This run uses the IHP SG13G2 PDK with a modified .lib file. The gates' delay, capacitance and power values were changed, so the results differ from those of the original IHP SG13G2. The other PDK files (.lef, .gds, wire RC) are unchanged.

`src/rtl/alu_ctrl_seq_decoder.sv`:
```
// Registered ALU control decoder with a start/done sequencer for an external mult/div unit.
// Optional feature: define ILLEGAL_TRAP_EN to flag unsupported R-type funct codes on `illegal`.
module alu_ctrl_seq_decoder #(
  parameter int unsigned CTRL_W  = 4,
  parameter int unsigned ALUOP_W = 2,
  parameter int unsigned MDU_MAX = 32
) (
  input  logic               clk,
  input  logic               reset_n,
  input  logic               in_valid,
  input  logic [ALUOP_W-1:0] alu_op,
  input  logic [5:0]         funct,
  input  logic               mdu_done,
  output logic [CTRL_W-1:0]  alu_ctrl,
  output logic               out_valid,
  output logic               stall,
  output logic               mdu_start,
  output logic [1:0]         mdu_op,
  output logic               illegal,
  output logic               mdu_err
);

  localparam int unsigned CNT_W = $clog2(MDU_MAX + 1);

  localparam logic [3:0] C_AND  = 4'b0000;
  localparam logic [3:0] C_OR   = 4'b0001;
  localparam logic [3:0] C_ADD  = 4'b0010;
  localparam logic [3:0] C_XOR  = 4'b0011;
  localparam logic [3:0] C_NOR  = 4'b0100;
  localparam logic [3:0] C_SUB  = 4'b0110;
  localparam logic [3:0] C_SLT  = 4'b0111;
  localparam logic [3:0] C_SLTU = 4'b1000;
  localparam logic [3:0] C_SLL  = 4'b1001;
  localparam logic [3:0] C_SRL  = 4'b1010;
  localparam logic [3:0] C_SRA  = 4'b1011;

  typedef enum logic {IDLE, BUSY} state_t;

  state_t           state, state_next;
  logic [CNT_W-1:0] count, count_next;
  logic             err_next, start_next;
  logic [3:0]       code;
  logic             dec_alu, dec_mdu;
  logic             accept;

  assign stall  = (state == BUSY);
  assign accept = in_valid & ~stall;

  always_comb begin
    code    = '0;
    dec_alu = 1'b0;
    dec_mdu = 1'b0;
    case (alu_op[1:0])
      2'b00: begin code = C_ADD; dec_alu = 1'b1; end
      2'b01: begin code = C_SUB; dec_alu = 1'b1; end
      2'b11: begin code = C_SLT; dec_alu = 1'b1; end
      default: begin
        dec_alu = 1'b1;
        case (funct)
          6'b100000, 6'b100001: code = C_ADD;
          6'b100010, 6'b100011: code = C_SUB;
          6'b100100: code = C_AND;
          6'b100101: code = C_OR;
          6'b100110: code = C_XOR;
          6'b100111: code = C_NOR;
          6'b101010: code = C_SLT;
          6'b101011: code = C_SLTU;
          6'b000000: code = C_SLL;
          6'b000010: code = C_SRL;
          6'b000011: code = C_SRA;
          6'b011000, 6'b011001, 6'b011010, 6'b011011: begin
            dec_alu = 1'b0;
            dec_mdu = 1'b1;
          end
          default: dec_alu = 1'b0;
        endcase
      end
    endcase
  end

  // mdu_done is masked while mdu_start is high: that is the launch cycle.
  always_comb begin
    state_next = state;
    count_next = count;
    err_next   = mdu_err;
    start_next = 1'b0;
    case (state)
      IDLE: begin
        if (accept && dec_mdu) begin
          start_next = 1'b1;
          state_next = BUSY;
          count_next = '0;
        end
      end
      BUSY: begin
        count_next = count + 1'b1;
        if (mdu_done && !mdu_start) begin
          state_next = IDLE;
        end else if (count_next == CNT_W'(MDU_MAX)) begin
          err_next   = 1'b1;
          state_next = IDLE;
        end
      end
      default: state_next = IDLE;
    endcase
  end

  always_ff @(posedge clk or negedge reset_n) begin
    if (!reset_n) begin
      state     <= IDLE;
      count     <= '0;
      mdu_err   <= 1'b0;
      mdu_start <= 1'b0;
      mdu_op    <= '0;
    end else begin
      state     <= state_next;
      count     <= count_next;
      mdu_err   <= err_next;
      mdu_start <= start_next;
      if (start_next) mdu_op <= funct[1:0];
    end
  end

`ifdef ILLEGAL_TRAP_EN
  logic dec_bad;
  assign dec_bad = (alu_op[1:0] == 2'b10) & ~dec_alu & ~dec_mdu;

  always_ff @(posedge clk or negedge reset_n) begin
    if (!reset_n) begin
      alu_ctrl  <= '0;
      out_valid <= 1'b0;
      illegal   <= 1'b0;
    end else begin
      out_valid <= accept & dec_alu;
      illegal   <= accept & dec_bad;
      if (accept && dec_alu)      alu_ctrl <= CTRL_W'(code);
      else if (accept && dec_bad) alu_ctrl <= '0;
    end
  end
`else
  assign illegal = 1'b0;

  always_ff @(posedge clk or negedge reset_n) begin
    if (!reset_n) begin
      alu_ctrl  <= '0;
      out_valid <= 1'b0;
    end else begin
      out_valid <= accept & dec_alu;
      if (accept && dec_alu) alu_ctrl <= CTRL_W'(code);
    end
  end
`endif

endmodule

```
`config.mk`:
```
export PLATFORM = ihp-sg13g2
export DESIGN_NAME = alu_ctrl_seq_decoder
export DESIGN_NICKNAME = d
export VERILOG_FILES = /design/src/rtl/alu_ctrl_seq_decoder.sv
export SDC_FILE = /design/constraint.sdc
export NUM_CORES = 1
export LEC_CHECK = 0
export ABC_AREA = 1
export BUFFER_PORTS_ARGS = -buffer_cell sg13g2_buf_1
export CAP_MARGIN = 0
export CORE_AREA = 18 18 81 84
export CTS_CLUSTER_SIZE = 8
export DETAILED_ROUTE_END_ITERATION = 10
export DIE_AREA = 0 0 99 102
export LIB_FILES = /design/modified/sg13g2_stdcell_typ_1p20V_25C.lib
export PLACE_DENSITY_LB_ADDON = 0.1
export SYNTH_ARGS = -nofsm -noshare
export SYNTH_HDL_FRONTEND = slang
export SYNTH_SLANG_ARGS = --single-unit
```
`constraint.sdc`:
```
create_clock -name clk -period 1 [get_ports clk]
set_clock_uncertainty 0.2 [all_clocks]
set_input_delay 0.05 -clock clk [delete_from_list [all_inputs] [get_ports clk]]
set_output_delay 0.05 -clock clk [all_outputs]
set_load 0.01 [all_outputs]
```
`ihp-sg13g2_excerpts/config.mk`:
```
# Excerpt of ihp-sg13g2/config.mk
# A value set with ?= is a default, which the design's own settings replace.
export DONT_USE_CELLS += \
sg13g2_lgcp_1 \
sg13g2_sighold \
sg13g2_slgcp_1 \
sg13g2_dfrbp_2
export MIN_ROUTING_LAYER    ?= Metal2
export MAX_ROUTING_LAYER    ?= Metal5
```
`ihp-sg13g2_excerpts/tech.lef`:
```
# Excerpt of ihp-sg13g2/lef/sg13g2_tech.lef
LAYER Metal2
  TYPE ROUTING ;
  DIRECTION VERTICAL ;
  PITCH 0.48 ;
  WIDTH 0.20 ;
END Metal2
LAYER Metal3
  TYPE ROUTING ;
  DIRECTION HORIZONTAL ;
  PITCH 0.42 ;
  WIDTH 0.20 ;
END Metal3
LAYER Metal4
  TYPE ROUTING ;
  DIRECTION VERTICAL ;
  PITCH 0.48 ;
  WIDTH 0.20 ;
END Metal4
LAYER Metal5
  TYPE ROUTING ;
  DIRECTION HORIZONTAL ;
  PITCH 0.42 ;
  WIDTH 0.20 ;
END Metal5
# Excerpt of ihp-sg13g2/lef/sg13g2_stdcell.lef
SITE CoreSite
  CLASS CORE ;
  SIZE 0.48 BY 3.78 ;
END CoreSite
```
`ihp-sg13g2_excerpts/setRC.tcl`:
```
# Excerpt of ihp-sg13g2/setRC.tcl
# Resistance in kohm and capacitance in pF, per um of wire. Final timing uses extracted values instead.
set_layer_rc -layer Metal2 -resistance 2.53519E-03 -capacitance 1.69121E-04
set_layer_rc -layer Metal3 -resistance 1.54329E-03 -capacitance 1.82832E-04
set_layer_rc -layer Metal4 -resistance 6.31424E-04 -capacitance 1.66454E-04
set_layer_rc -layer Metal5 -resistance 6.84051E-04 -capacitance 8.57431E-05
set_wire_rc -signal -resistance 2.07259E-03 -capacitance 1.73072E-04
set_wire_rc -clock -resistance 2.48603E-03 -capacitance 1.44812E-04
```
`ihp-sg13g2_excerpts/modified/cells.lib`:
```
/* Modified .lib (not the original IHP SG13G2 values) */
/* An excerpt, not the whole library; the values are the modified ones that the flow read. It holds,
   for a selection of cell families, the type with the most instances after synthesis of the first
   run. It also covers part of the worst setup path after synthesis of the first run. Delay tables
   are given for some arcs of that path, cut to the rows and columns near its slews and loads. Of an
   arc's conditions, only those that set its delay on the path are kept. Further tables are
   examples, with their first few index points only. Everything else is left out. */
/* /design/modified/sg13g2_stdcell_typ_1p20V_25C.lib (modified) */
library (sg13g2_stdcell_typ_1p20V_25C) {
  delay_model : table_lookup;
  capacitive_load_unit (1,pf);
  leakage_power_unit : "1pW";
  time_unit : "1ns";
  voltage_unit : "1V";
  nom_voltage : 1.2;
  power_lut_template (POWER_7x7ds1) {
    variable_1 : input_transition_time;
    variable_2 : total_output_net_capacitance;
  }
  lu_table_template (TIMING_DELAY_7x7ds1) {
    variable_1 : input_net_transition;
    variable_2 : total_output_net_capacitance;
  }
  power_lut_template (passive_POWER_7x1ds1) {
    variable_1 : input_transition_time;
  }
  cell (sg13g2_a21oi_1) {
    area : 9.072;
    cell_leakage_power : 174.005;
    pin (Y) {
      direction : "output";
      function : "!((A1*A2)+B1)";
      max_capacitance : 0.3;
      internal_power () {
        related_pin : "B1";
        rise_power (POWER_7x7ds1) {
          index_1 ("0.0186, 0.0966, 0.174");
          index_2 ("0.001, 0.0234");
          values ( \
            "0.00337331, 0.00404636", \
            "0.0032839, 0.00367202", \
            "0.00351554, 0.00355687" \
          );
        }
      }
    }
    pin (A1) {
      direction : "input";
      capacitance : 0.00394824;
    }
    pin (A2) {
      direction : "input";
      capacitance : 0.00399483;
    }
    pin (B1) {
      direction : "input";
      capacitance : 0.00377056;
    }
  }
  cell (sg13g2_a22oi_1) {
    area : 10.8486;
    pin (Y) {
      direction : "output";
      function : "!((A1*A2)+(B1*B2))";
      max_capacitance : 0.3;
      timing () {
        related_pin : "B2";
        timing_sense : negative_unate;
        timing_type : combinational;
        when : "(A1 * !A2)";
        cell_rise (TIMING_DELAY_7x7ds1) {
          index_1 ("0.0186, 0.0966");
          index_2 ("0.001, 0.0234");
          values ( \
            "0.027371, 0.101524", \
            "0.0429622, 0.121326" \
          );
        }
      }
    }
    pin (A1) {
      direction : "input";
      capacitance : 0.00406573;
    }
    pin (A2) {
      direction : "input";
      capacitance : 0.00405535;
    }
    pin (B1) {
      direction : "input";
      capacitance : 0.00397961;
    }
    pin (B2) {
      direction : "input";
      capacitance : 0.00395016;
    }
  }
  cell (sg13g2_buf_1) {
    area : 7.2576;
    cell_leakage_power : 153.341;
    pin (X) {
      direction : "output";
      function : "A";
      max_capacitance : 0.3;
      timing () {
        related_pin : "A";
        timing_sense : positive_unate;
        timing_type : combinational;
        cell_rise (TIMING_DELAY_7x7ds1) {
          index_1 ("0.0186, 0.0966, 0.174");
          index_2 ("0.001, 0.0234, 0.039");
          values ( \
            "0.0377727, 0.0876394, 0.120757", \
            "0.0630605, 0.113413, 0.146585", \
            "0.0788789, 0.129792, 0.162901" \
          );
        }
      }
    }
    pin (A) {
      direction : "input";
      capacitance : 0.00233129;
    }
  }
  cell (sg13g2_dfrbpq_1) {
    area : 48.9888;
    cell_leakage_power : 944.455;
    pin (Q) {
      direction : "output";
      function : "IQ";
      max_capacitance : 0.3;
      timing () {
        related_pin : "CLK";
        timing_sense : non_unate;
        timing_type : rising_edge;
        cell_fall (TIMING_DELAY_7x7ds1) {
          index_1 ("0.0186, 0.0966");
          index_2 ("0.001, 0.0234, 0.039");
          values ( \
            "0.115714, 0.156838, 0.182798", \
            "0.143921, 0.18514, 0.211202" \
          );
        }
      }
    }
    pin (CLK) {
      direction : "input";
      capacitance : 0.00312974;
      internal_power () {
        rise_power (passive_POWER_7x1ds1) {
          index_1 ("0.0186, 0.0966");
          values ( \
            "0.020768, 0.0200417" \
          );
        }
      }
    }
    pin (D) {
      direction : "input";
      capacitance : 0.00160417;
    }
    pin (RESET_B) {
      direction : "input";
      capacitance : 0.00574793;
    }
    ff (IQ,IQN) {
      clear : "RESET_B'";
      clocked_on : "CLK";
      next_state : "D";
    }
  }
  cell (sg13g2_inv_1) {
    area : 5.4432;
    cell_leakage_power : 68.0435;
    pin (Y) {
      direction : "output";
      function : "!(A)";
      max_capacitance : 0.3;
    }
    pin (A) {
      direction : "input";
      capacitance : 0.00341227;
    }
  }
  cell (sg13g2_inv_2) {
    area : 7.2576;
    pin (Y) {
      direction : "output";
      function : "!(A)";
      max_capacitance : 0.6;
      timing () {
        related_pin : "A";
        timing_sense : negative_unate;
        timing_type : combinational;
        cell_fall (TIMING_DELAY_7x7ds1) {
          index_1 ("0.0186, 0.0966, 0.174");
          index_2 ("0.001, 0.0468, 0.078");
          values ( \
            "0.0136692, 0.0566169, 0.0838632", \
            "0.0270323, 0.0926267, 0.122482", \
            "0.0339401, 0.11944, 0.154533" \
          );
        }
      }
    }
    pin (A) {
      direction : "input";
      capacitance : 0.00675311;
    }
  }
  cell (sg13g2_inv_4) {
    area : 10.8864;
    pin (Y) {
      direction : "output";
      function : "!(A)";
      max_capacitance : 1.2;
      timing () {
        related_pin : "A";
        timing_sense : negative_unate;
        timing_type : combinational;
        cell_rise (TIMING_DELAY_7x7ds1) {
          index_1 ("0.0186, 0.0966");
          index_2 ("0.001, 0.0936");
          values ( \
            "0.0132009, 0.0666836", \
            "0.0245421, 0.100191" \
          );
        }
      }
    }
    pin (A) {
      direction : "input";
      capacitance : 0.0133531;
    }
  }
  cell (sg13g2_nand2_2) {
    area : 10.8864;
    cell_leakage_power : 147.747;
    pin (Y) {
      direction : "output";
      function : "!(A*B)";
      max_capacitance : 0.6;
      timing () {
        related_pin : "A";
        timing_sense : negative_unate;
        timing_type : combinational;
        cell_fall (TIMING_DELAY_7x7ds1) {
          index_1 ("0.0186, 0.0966");
          index_2 ("0.001, 0.0468, 0.078");
          values ( \
            "0.027759, 0.128487, 0.194985", \
            "0.0486642, 0.169885, 0.237191" \
          );
        }
      }
      timing () {
        related_pin : "B";
        timing_sense : negative_unate;
        timing_type : combinational;
        cell_fall (TIMING_DELAY_7x7ds1) {
          index_1 ("0.0186, 0.0966");
          index_2 ("0.001, 0.0468");
          values ( \
            "0.0335398, 0.133185", \
            "0.0573555, 0.170153" \
          );
        }
      }
    }
    pin (A) {
      direction : "input";
      capacitance : 0.00715727;
    }
    pin (B) {
      direction : "input";
      capacitance : 0.00731281;
    }
  }
  cell (sg13g2_nor2_1) {
    area : 7.2576;
    cell_leakage_power : 140.141;
    pin (Y) {
      direction : "output";
      function : "!(A+B)";
      max_capacitance : 0.3;
      internal_power () {
        related_pin : "B";
        rise_power (POWER_7x7ds1) {
          index_1 ("0.0186, 0.0966");
          index_2 ("0.001, 0.0234");
          values ( \
            "0.00234026, 0.00277798", \
            "0.00225287, 0.00251261" \
          );
        }
      }
    }
    pin (A) {
      direction : "input";
      capacitance : 0.00377044;
    }
    pin (B) {
      direction : "input";
      capacitance : 0.00361963;
    }
  }
  cell (sg13g2_nor2_2) {
    area : 10.8864;
    pin (Y) {
      direction : "output";
      function : "!(A+B)";
      max_capacitance : 0.3;
      timing () {
        related_pin : "A";
        timing_sense : negative_unate;
        timing_type : combinational;
        cell_rise (TIMING_DELAY_7x7ds1) {
          index_1 ("0.0186, 0.0966");
          index_2 ("0.001, 0.0234");
          values ( \
            "0.029546, 0.0796523", \
            "0.0470461, 0.102674" \
          );
        }
      }
    }
    pin (A) {
      direction : "input";
      capacitance : 0.00719612;
    }
    pin (B) {
      direction : "input";
      capacitance : 0.00694936;
    }
  }
  cell (sg13g2_o21ai_1) {
    area : 9.072;
    cell_leakage_power : 181.095;
    pin (Y) {
      direction : "output";
      function : "!((A1+A2)*B1)";
      max_capacitance : 0.3;
      timing () {
        related_pin : "A1";
        timing_sense : negative_unate;
        timing_type : combinational;
        cell_rise (TIMING_DELAY_7x7ds1) {
          index_1 ("0.0186, 0.0966, 0.174");
          index_2 ("0.001, 0.0234, 0.039");
          values ( \
            "0.0588205, 0.196792, 0.291266", \
            "0.0839065, 0.225308, 0.320031", \
            "0.100218, 0.249713, 0.344783" \
          );
        }
      }
    }
    pin (A1) {
      direction : "input";
      capacitance : 0.00475389;
    }
    pin (A2) {
      direction : "input";
      capacitance : 0.00471025;
    }
    pin (B1) {
      direction : "input";
      capacitance : 0.00452558;
    }
  }
  cell (sg13g2_or2_1) {
    area : 9.072;
    cell_leakage_power : 201.066;
    pin (X) {
      direction : "output";
      function : "(A+B)";
      max_capacitance : 0.3;
      timing () {
        related_pin : "A";
        timing_sense : positive_unate;
        timing_type : combinational;
        cell_rise (TIMING_DELAY_7x7ds1) {
          index_1 ("0.0186, 0.0966, 0.174");
          index_2 ("0.001, 0.0234, 0.039");
          values ( \
            "0.0326927, 0.0709578, 0.0961489", \
            "0.0542476, 0.0928162, 0.118038", \
            "0.0681483, 0.107221, 0.132419" \
          );
        }
      }
    }
    pin (A) {
      direction : "input";
      capacitance : 0.00350563;
    }
    pin (B) {
      direction : "input";
      capacitance : 0.00326191;
    }
  }
  cell (sg13g2_tielo) {
    area : 7.2576;
    cell_leakage_power : 54.9556;
    pin (L_LO) {
      direction : "output";
      function : "0";
    }
  }
}
```
The following results are with the modified .lib, not the original.
The excerpt's cells in the synthesized netlist of the first run
{ "synth_cells_by_type": {"columns": ["cell", "n", "total_area_um2"], "rows": [
  ["a21oi_1", 17, 154.2],
  ["dfrbpq_1", 16, 783.8],
  ["nor2_1", 15, 108.9],
  ["inv_1", 13, 70.8],
  ["nand2_2", 7, 76.2],
  ["inv_2", 4, 29.0],
  ["a22oi_1", 3, 32.5],
  ["or2_1", 3, 27.2],
  ["inv_4", 2, 21.8],
  ["nor2_2", 1, 10.9],
  ["o21ai_1", 1, 9.1],
  ["buf_1", 1, 7.3],
  ["tielo", 1, 7.3],
  ["other types (12)", 25, 288.5],
  ["all cells", 109, 1627.4]
]} }

Cell delays on the worst setup path before layout of the first run
No wires, ideal clock.
{ "synth_launch": {"kind": "register -> register", "launch_clock_arrival_ns": 0.0000} }
{ "synth_path_arcs": {"columns": ["cell", "arc", "edges", "input_slew_ns", "load_cap_pF", "arc_delay_ns", "t_out_ns"], "rows": [
  ["dfrbpq_1", "CLK->Q", "rise->fall", 0.0000, 0.0339, 0.1675, 0.1675],
  ["inv_4", "A->Y", "fall->rise", 0.0824, 0.0339, 0.0479, 0.2154],
  ["nand2_2", "A->Y", "rise->fall", 0.0409, 0.0182, 0.0739, 0.2893],
  ["nor2_2", "A->Y", "fall->rise", 0.0684, 0.0076, 0.0566, 0.3458],
  ["nand2_2", "B->Y", "rise->fall", 0.0432, 0.0181, 0.0797, 0.4256],
  ["nand2_2", "A->Y", "fall->rise", 0.0714, 0.0187, 0.0650, 0.4906],
  ["inv_2", "A->Y", "rise->fall", 0.0566, 0.0113, 0.0323, 0.5229],
  ["a22oi_1", "B2->Y", "fall->rise", 0.0235, 0.0035, 0.0366, 0.5594],
  ["inv_1", "A->Y", "rise->fall", 0.0411, 0.0016, 0.0215, 0.5809]
]} }
{ "synth_capture": {"arrival_time_ns": 0.5809, "t_required_ns": 0.7136, "setup_slack_ns": 0.1327} }

The following results are with the modified .lib, not the original.
==> impl_metrics.toml, run 1 <==
[routing]
wl_per_cell_um = 20.3
drt_wl_total_um = 3060
ant_nets = 0
drc = 0
firstDrtPassIters = 4
first_iter_violations = 55
route.vias.total = 831
wl_metal4_um = 18
highest_layer = "Metal4"
wl_metal3_um = 1140
via_per_inst = 5.50
wl_metal2_um = 1910

[global_routing]
grt_pass1_vias = 859
grt_antenna_before_repair = 0
grt_max_degree = 9
grt_use_total_pct = 4.96
grt_pass1_wl_um = 5280
grt_overflow = 0

[power_and_ir_drop]
p_comb_share_pct = 11.4
intPower_w = 0.00216
power.share.clock_pct = 11.5
p_per_area_nw_per_um2 = 1220
p_leak_nw = 140
switchingPower_w = 0.000330
ir_worst_vdd_mv = 4.38
seqPwrFrac_pct = 77.2
p_sw_share_pct = 13.3

[floorplan]
tapCellCount = 0
die_w_um = 99
fp.coreArea_um2 = 4010
ios = 23
rows = 17
initial_core_util_pct = 40.6
die_area_um2 = 10100
fp.dieH_um = 102

[flow_run]
maxCapViolCount = 0

[cts]
root_buffer = "buf_2"
clock_path_buffers = 2
cts_tree = "done"
h-tree-depth = 2
clkLatencyLatePin_ps = 140
path_clk_slew_ps = 40
numCtsBuffers = 5
cts_sinks = 16

[synth]
synthDominantCellAreaShare_pct = 48.2
syn_nets = 121
ys_warn_count = 1
yosysTopAreaCell = "dfrbpq_1"
netlist_area_um2 = 1630
ys_seq_elements = 16
synth.distinct_cells = 25
synth.area.top_cells = "dfrbpq_1 (48%), a21oi_1 (9.5%), nor2_1 (6.7%), nor3_2 (5.0%), nand2_2 (4.7%)"
seq_area_frac_synth_pct = 48.2
syn_inst = 109
syn_avg_cell_area_um2 = 14.9

[run_status]
status = "complete, no violations"

[sta]
rsz0062_at_grt = "yes"
drv_slew = 0
hold_viol = 0
setup_viol = 0
fin_ws_ps = 21.2
drv_fanout = 0
fmax_mhz = 1020
tightest_slew_ps = 168
max_slew_margin_pct = 93.3
finalCritPeriodShare_pct = 97.9
setup-tns-final_ps = 0
fin_crit_ps = 979
hold_ws_ps = 7.91

[setup_path]
worstSetupEndpointType = "flip-flop"
start_kind = "input port"
r2r_start = "stall"
critPathRequiredTime_ps = 850
cp-startpoint = "alu_op[0]"
criticalPathCategory = "input port to flip-flop"
arrival_ps = 830
path_max_fanout = 4

[placed_design]
place_area_um2 = 1790
place_congestion = 0.490
pre_cts_slack_ps = 50.5
port_buffers = 21
dpl.hpwl_um = 2270

[finish]
layout_common_cells = "buf_1 (26), a21oi_1 (17), nor2_1 (15), dfrbpq_1 (15), inv_1 (13)"
utilization_pct = 51.0
areaGrowthSynthToFinish_pct = 25.6
fin_nets = 165
seqCellArea_um2 = 786
antenna_cells = 0
design_area_um2 = 2040
nFillCells = 251
multiInputGateArea_um2 = 708
layout_commonest_cell = "buf_1"
drive_above_1_share_pct = 21.2

[hold_path]
hp-start = "mdu_err"
min_path_type = "flip-flop to flip-flop"
[worst max-delay path, stage by stage]
cell,delay [ps]
buf_1,40
dlygate4sd3_1,290
nand2b_2,120
nor2_2,50
nand2_2,90
nand2_2,70
inv_2,40
a22oi_1,50
inv_1,30
[area by class of cell]
type	count	share of cell area, %
multi-input combinational	72	34.6
timing repair buffer	38	18.5
sequential	16	38.4
inverter	19	5.94
tie	1	0.355
clock buffer	5	2.22
[synthesized netlist by cell type]
library cell,count
a21oi_1,17
dfrbpq_1,16
nor2_1,15
inv_1,13
nand2_2,7
nor3_2,5
inv_2,4
nor3_1,4
a22oi_1,3
nand2_1,3
or2_1,3
a21o_1,2
inv_4,2
nor2b_1,2
nor2b_2,2
or2_2,2
a21oi_2,1
buf_1,1
nand2b_1,1
nand2b_2,1
nand3_1,1
nor2_2,1
nor4_1,1
o21ai_1,1
tielo,1
[metal layers]
layer   vias to the layer above  track usage, %
Metal2                      376            14.2
Metal3                        7            6.47
Metal4                        0               0
Metal1                      448               -
Metal5                        -               0
[power by group through the flow]
| stage | sequential (W) | combinational, W | clock (W) |
|---|---|---|---|
| 3_5_place_dp | 0.00194 | 0.000247 | 0 |
| 6_report | 0.00192 | 0.000284 | 0.000285 |
| 3_3_place_gp | 0.00193 | 0.000242 | 0 |
| 5_1_grt | 0.00192 | 0.000318 | 0.000333 |
| 4_1_cts | 0.00192 | 0.000282 | 0.000303 |
| 2_1_floorplan | 0.00194 | 0.000163 | 0 |
[state kept, by name (all words and copies together), names as in the netlist]
signal     count
count          6
alu_ctrl       4
mdu_op         2
mdu_err        1
mdu_start      1
out_valid      1
stall          1
[cells by family after synthesis]
group | share of synthesized area (%)
other | 0.446
buffers and inverters | 7.92
AOI/OAI and AO/OA | 14.5
and+or+nand+nor | 29.0
DFF | 48.2
[final timing paths]
path | to | slack (ps) | cells after the start
setup / recovery | count[1] | 20 | 9
hold / removal | mdu_err | 8 | 2
setup reg to reg | count[1] | 80 | 8
hold reg to reg | mdu_err | 8 | 2
max in group asynchronous | mdu_op[1] | 250 | 3
min in group asynchronous | count[2] | 150 | 2
[through the flow]
step,instances,total power (W)
6_report,151,0.00249
5_1_grt,151,0.00258
4_1_cts,147,0.00250
3_5_place_dp,131,0.00218
3_3_place_gp,131,0.00218
2_1_floorplan,109,0.00210
[what timing repair did]
action                                 CTS  global route
endpoints found under the hold margin   12             0
setup buffers                            0             4
hold buffers                            11             0
setup endpoints to repair                0             8
gates resized for setup                  0             2
(Power assumes the default switching activity.)
==> run 2: changes to the inputs <==
- HOLD_SLACK_MARGIN: default -> 0.08
The following results are with the modified .lib, not the original.
==> run 2 against run 1 <==
  * The flow now finishes with violations (negative hold slack)
  * Cell count increased by 4.6%
  * Sequential share of layout area decreased by 2.5 points
  * Power increased by 5.5%
  * Maximum frequency increased by 1.7%
  * Setup slack improved by 16 ps
  * Hold slack got worse by 26 ps
  * Via count increased by 2.0%
  * Critical path depth decreased by 2
  * Register-to-register slack got worse by 20 ps
  * Critical path type unchanged
  * Largest power group unchanged
  * Highest routed layer unchanged
==> impl_metrics.toml, run 2 (synthesis gave the netlist of run 1 again) <==
[power_and_ir_drop]
power.share.clock_pct = 11.0
switchingPower_w = 0.000348
seqPwrFrac_pct = 72.6
p_per_area_nw_per_um2 = 1200
intPower_w = 0.00228
ir_worst_vdd_mv = 7.57
p_comb_share_pct = 16.4
p_leak_nw = 133
p_sw_share_pct = 13.3

[routing]
drt_wl_total_um = 3190
highest_layer = "Metal4"
wl_metal4_um = 46
wl_metal3_um = 1140
via_per_inst = 5.37
wl_metal2_um = 2010
drc = 0
route.vias.total = 848
wl_per_cell_um = 20.2
first_iter_violations = 43
ant_nets = 0
firstDrtPassIters = 4

[setup_path]
cp_cell_sequence = "dlygate4sd3_1 > buf_1 > inv_1 > a21oi_1 > a21oi_1 > dlygate4sd3_1 > a21oi_1"
arrival_ps = 810
critPathTopFamily = "buffers and inverters"
start_kind = "input port"
critPathRequiredTime_ps = 850
critPathBufInv = 4
max_stage_delay_ps = 280
worstSetupEndpointType = "flip-flop"
criticalPathCategory = "input port to flip-flop"
crit_path_frequent_cell = "a21oi_1"
crit_slowest_cell = "dlygate4sd3_1"
path_max_fanout = 2

[finish]
layout_common_cells = "buf_1 (23), dlygate4sd3_1 (19), a21oi_1 (17)"
seqCellArea_um2 = 786
antenna_cells = 0
nFillCells = 255
areaGrowthSynthToFinish_pct = 34.6
reg_top3 = "count x6, alu_ctrl x4, mdu_op x2"
multiInputGateArea_um2 = 715
utilization_pct = 54.6
top_register = "count"
fin_nets = 172
largest_reg_flops = 6
drive_above_1_share_pct = 20.9
design_area_um2 = 2190
layout_commonest_cell = "buf_1"

[cts]
root_buffer = "buf_2"
h-tree-depth = 2
cts_tree = "done"
clkLatencyLatePin_ps = 140
numCtsBuffers = 5
cts_sinks = 16
clock_path_buffers = 2
path_clk_slew_ps = 40

[sta]
fmax_mhz = 1040
drv_slew = 0
tightest_slew_ps = 170
hold_viol = 1
fin_crit_ps = 963
hold_ws_ps = -18.2
max_slew_margin_pct = 93.2
drv_fanout = 0
setup_viol = 0
finalCritPeriodShare_pct = 96.3

[global_routing]
grt_overflow = 0
grt_pass1_vias = 895
grt_max_degree = 9
grt_use_total_pct = 5.07
grt_antenna_before_repair = 0
grt_pass1_wl_um = 5440

[floorplan]
rows = 17
die_w_um = 99
ios = 23
initial_core_util_pct = 40.6
fp.dieH_um = 102
die_area_um2 = 10100
fp.coreArea_um2 = 4010
tapCellCount = 0

[placed_design]
place_area_um2 = 1790
place_congestion = 0.490
port_buffers = 21
dpl.hpwl_um = 2270

[run_status]
status = "finished with violations"
violations = "negative hold slack"

[hold_path]
min_path_type = "input port to flip-flop"

[flow_run]
maxCapViolCount = 0
[run 2: cell count changes in the layout (fill, tap and decap cells not counted), sizes merged]
cell,delta
buf,-3
dlygate4sd3,+8
dlygate4sd2,+2
[run 2: final cells by class]
cell class / count / share of cell area, %
multi-input combinational: 72 / 32.6
inverter: 19 / 5.55
clock buffer: 5 / 2.07
timing repair buffer: 45 / 23.5
tie: 1 / 0.331
sequential: 16 / 35.9
[run 2: what timing repair did]
action | CTS | global route
endpoints found under the setup margin | 0 | 8
hold buffers | 17 | 4
resized for setup | 0 | 5
setup buffers | 0 | 1
endpoints found under the hold margin | 32 | 8
[run 2: worst paths after layout]
kind                       cells past startpoint  slack [ps]        start           to
min reg2reg                                    2          30  alu_ctrl[1]  alu_ctrl[1]
max in group asynchronous                      3         240      reset_n    mdu_op[1]
max                                            7          40    alu_op[1]  alu_ctrl[2]
max reg2reg                                    5          60     count[4]      mdu_err
min                                            6         -20    alu_op[0]  alu_ctrl[0]
min in group asynchronous                      2         150      reset_n     count[2]
[run 2: tightest hold or removal path: cells and delay by family]
kind | cells | cell delay (ps)
compound gates | 3 | 100
buf+inv | 2 | 90
simple gates | 1 | 70
[run 2: metrics by stage]
stage	power [W]	hold slack [ps]	instances	worst slack (ps)	setup TNS, ps
floorplan	0.00210	-77.2	109	133	0
global placement	0.00218	-8.31	131	61.2	0
detailed placement	0.00218	-1.18	131	50.5	0
CTS	0.00261	-59.2	153	0.755	0
global route	0.00271	8.63	158	-6.70	-6.70
finish	0.00263	-18.2	158	37.5	0
[run 2: power by group through the flow]
| stage | registers (W) | logic (W) | clock network, W |
|---|---|---|---|
| finish | 0.00191 | 0.000432 | 0.000288 |
| global route | 0.00191 | 0.000471 | 0.000333 |
| CTS | 0.00190 | 0.000399 | 0.000303 |
| detailed placement | 0.00194 | 0.000247 | 0 |
| global placement | 0.00193 | 0.000242 | 0 |
| floorplan | 0.00194 | 0.000163 | 0 |
[run 2: metal layers]
metal   GRT usage, %  vias to the layer above
Metal4             0                        0
Metal5             0                        -
Metal1             -                      459
Metal2          14.4                      381
Metal3          6.69                        8
==> run 3: changes to the inputs <==
- clock period: 1 -> 1.01 ns (I/O delays scaled with it)
The following results are with the modified .lib, not the original.
==> run 3 against run 2 <==
  * The flow now finishes without violations
  * Hold slack better by 80 ps
  * Largest power group unchanged
  * Critical path type unchanged
  * Highest routed layer unchanged
  * Cell count increased by 11%
  * Critical path depth rose by 1
==> impl_metrics.toml, run 3 (synthesis gave the netlist of run 1 again) <==
[run_status]
status = "complete, no violations"

[finish]
fin_nets = 190
drive_above_1_share_pct = 18.2
antenna_cells = 0
utilization_pct = 60.7
layout_commonest_cell = "dlygate4sd3_1"
areaGrowthSynthToFinish_pct = 49.5
nFillCells = 227
largest_reg_flops = 6
top_register = "count"
layout_common_cells = "dlygate4sd3_1 (31), buf_1 (30), a21oi_1 (17)"
reg_top3 = "count x6, alu_ctrl x4, mdu_op x2"

[placed_design]
port_buffers = 21
dpl.hpwl_um = 2270
place_congestion = 0.490

[sta]
max_slew_margin_pct = 93.1
finalCritPeriodShare_pct = 97.7
rsz0062_at_grt = "yes"
setup_viol = 0
drv_slew = 0
fin_crit_ps = 987
fmax_mhz = 1010
drv_fanout = 0
tightest_slew_ps = 172
hold_viol = 0

[global_routing]
grt_pass1_vias = 959
grt_pass1_wl_um = 5930
grt_use_total_pct = 5.50
grt_overflow = 0
grt_max_degree = 9
grt_antenna_before_repair = 0

[setup_path]
max_stage_delay_ps = 290
worstSetupEndpointType = "flip-flop"
critPathRequiredTime_ps = 860
crit_slowest_cell = "dlygate4sd3_1"
cp_cell_sequence = "buf_1 > dlygate4sd3_1 > or2_2 > nor3_2 > nor3_2 > a21oi_2 > nor2_1 > a21oi_1"
crit_path_frequent_cell = "nor3_2"
arrival_ps = 840
start_kind = "input port"
critPathBufInv = 2
path_max_fanout = 8
critPathTopFamily = "buffers and inverters"
criticalPathCategory = "input port to flip-flop"

[cts]
root_buffer = "buf_2"
numCtsBuffers = 5
cts_sinks = 16
clock_path_buffers = 2
h-tree-depth = 2
path_clk_slew_ps = 40
clkLatencyLatePin_ps = 140
cts_tree = "done"

[routing]
wl_metal2_um = 2160
wl_metal4_um = 104
wl_per_cell_um = 20.1
drc = 0
wl_metal3_um = 1270
drt_wl_total_um = 3530
route.vias.total = 944
via_per_inst = 5.36
firstDrtPassIters = 4
ant_nets = 0
first_iter_violations = 62

[floorplan]
die_w_um = 99
ios = 23
tapCellCount = 0
initial_core_util_pct = 40.6
fp.coreArea_um2 = 4010
die_area_um2 = 10100
fp.dieH_um = 102
rows = 17

[power_and_ir_drop]
p_per_area_nw_per_um2 = 1090
ir_worst_vdd_mv = 8.39
p_total_w = 0.00265
p_leak_nw = 128

[flow_run]
maxCapViolCount = 0

[hold_path]
min_path_type = "input port to flip-flop"
-- run 3: changes by cell type in the layout (fill, tap and decap cells not counted) --
cell / previous run / this run
buf_1: 23 / 30
dfrbpq_2: 1 / 0
nor3_1: 3 / 2
dlygate4sd3_1: 19 / 31
buf_2: 6 / 5
nor3_2: 6 / 7
dfrbpq_1: 15 / 16
-- run 3: through the flow --
step	cell area (um^2)	setup WS (ps)	setup TNS [ps]	hold WS, ps	cells
floorplan	1630	143	0	-76.7	109
global placement	1790	71.2	0	-8.31	131
detailed placement	1790	60.5	0	-1.18	131
CTS	2360	1.45	0	8.03	168
global route	2430	-7.36	-7.98	72.6	176
finish	2430	22.9	0	61.8	176
-- run 3: final timing paths --
kind                       startpoint     endpoint  slack [ps]  cells past startpoint
max                          funct[4]  alu_ctrl[2]          20                      8
min                          funct[3]        stall          60                      6
max reg2reg                  count[4]      mdu_err          70                      5
min reg2reg                     stall     count[0]          80                      2
max in group asynchronous     reset_n    mdu_op[1]         250                      3
min in group asynchronous     reset_n     count[2]         150                      2
-- run 3: routing by layer --
| layer | track usage [%] | vias to the layer above | part of all wire (%) |
|---|---|---|---|
| Metal1 | - | 498 | - |
| Metal2 | 15.8 | 423 | 61 |
| Metal3 | 7.06 | 23 | 36 |
| Metal4 | 0 | 0 | 2.9 |
| Metal5 | 0 | - | 0 |
-- run 3: final cells by class --
cell class	count	area (um^2)	share of cell area (%)
tie cells	1	7.26	0.298
repair buffers	63	753	30.9
flip-flops and latches	16	784	32.2
multi-input cells	72	722	29.7
clock buffers	5	45.4	1.86
inverters	19	122	5.00
-- run 3: repair_timing --
item | in CTS | in global routing
hold buffers | 32 | 2
hold endpoints to repair | 32 | 5
gates resized for setup | 0 | 4
setup buffers | 0 | 7
endpoints found under the setup margin | 0 | 9
-- run 3: tightest hold or removal path: cells and delay by family --
family | cells | cell delay (ps)
AOI/OAI and AO/OA | 1 | 40
and+or+nand+nor | 3 | 140
buffers and inverters | 2 | 150
-- run 3: power by group --
group	internal, W	switching, W
logic	0.000316	0.000160
clock network	0.000137	0.000152
registers	0.00184	0.0000422
total	0.00230	0.000354
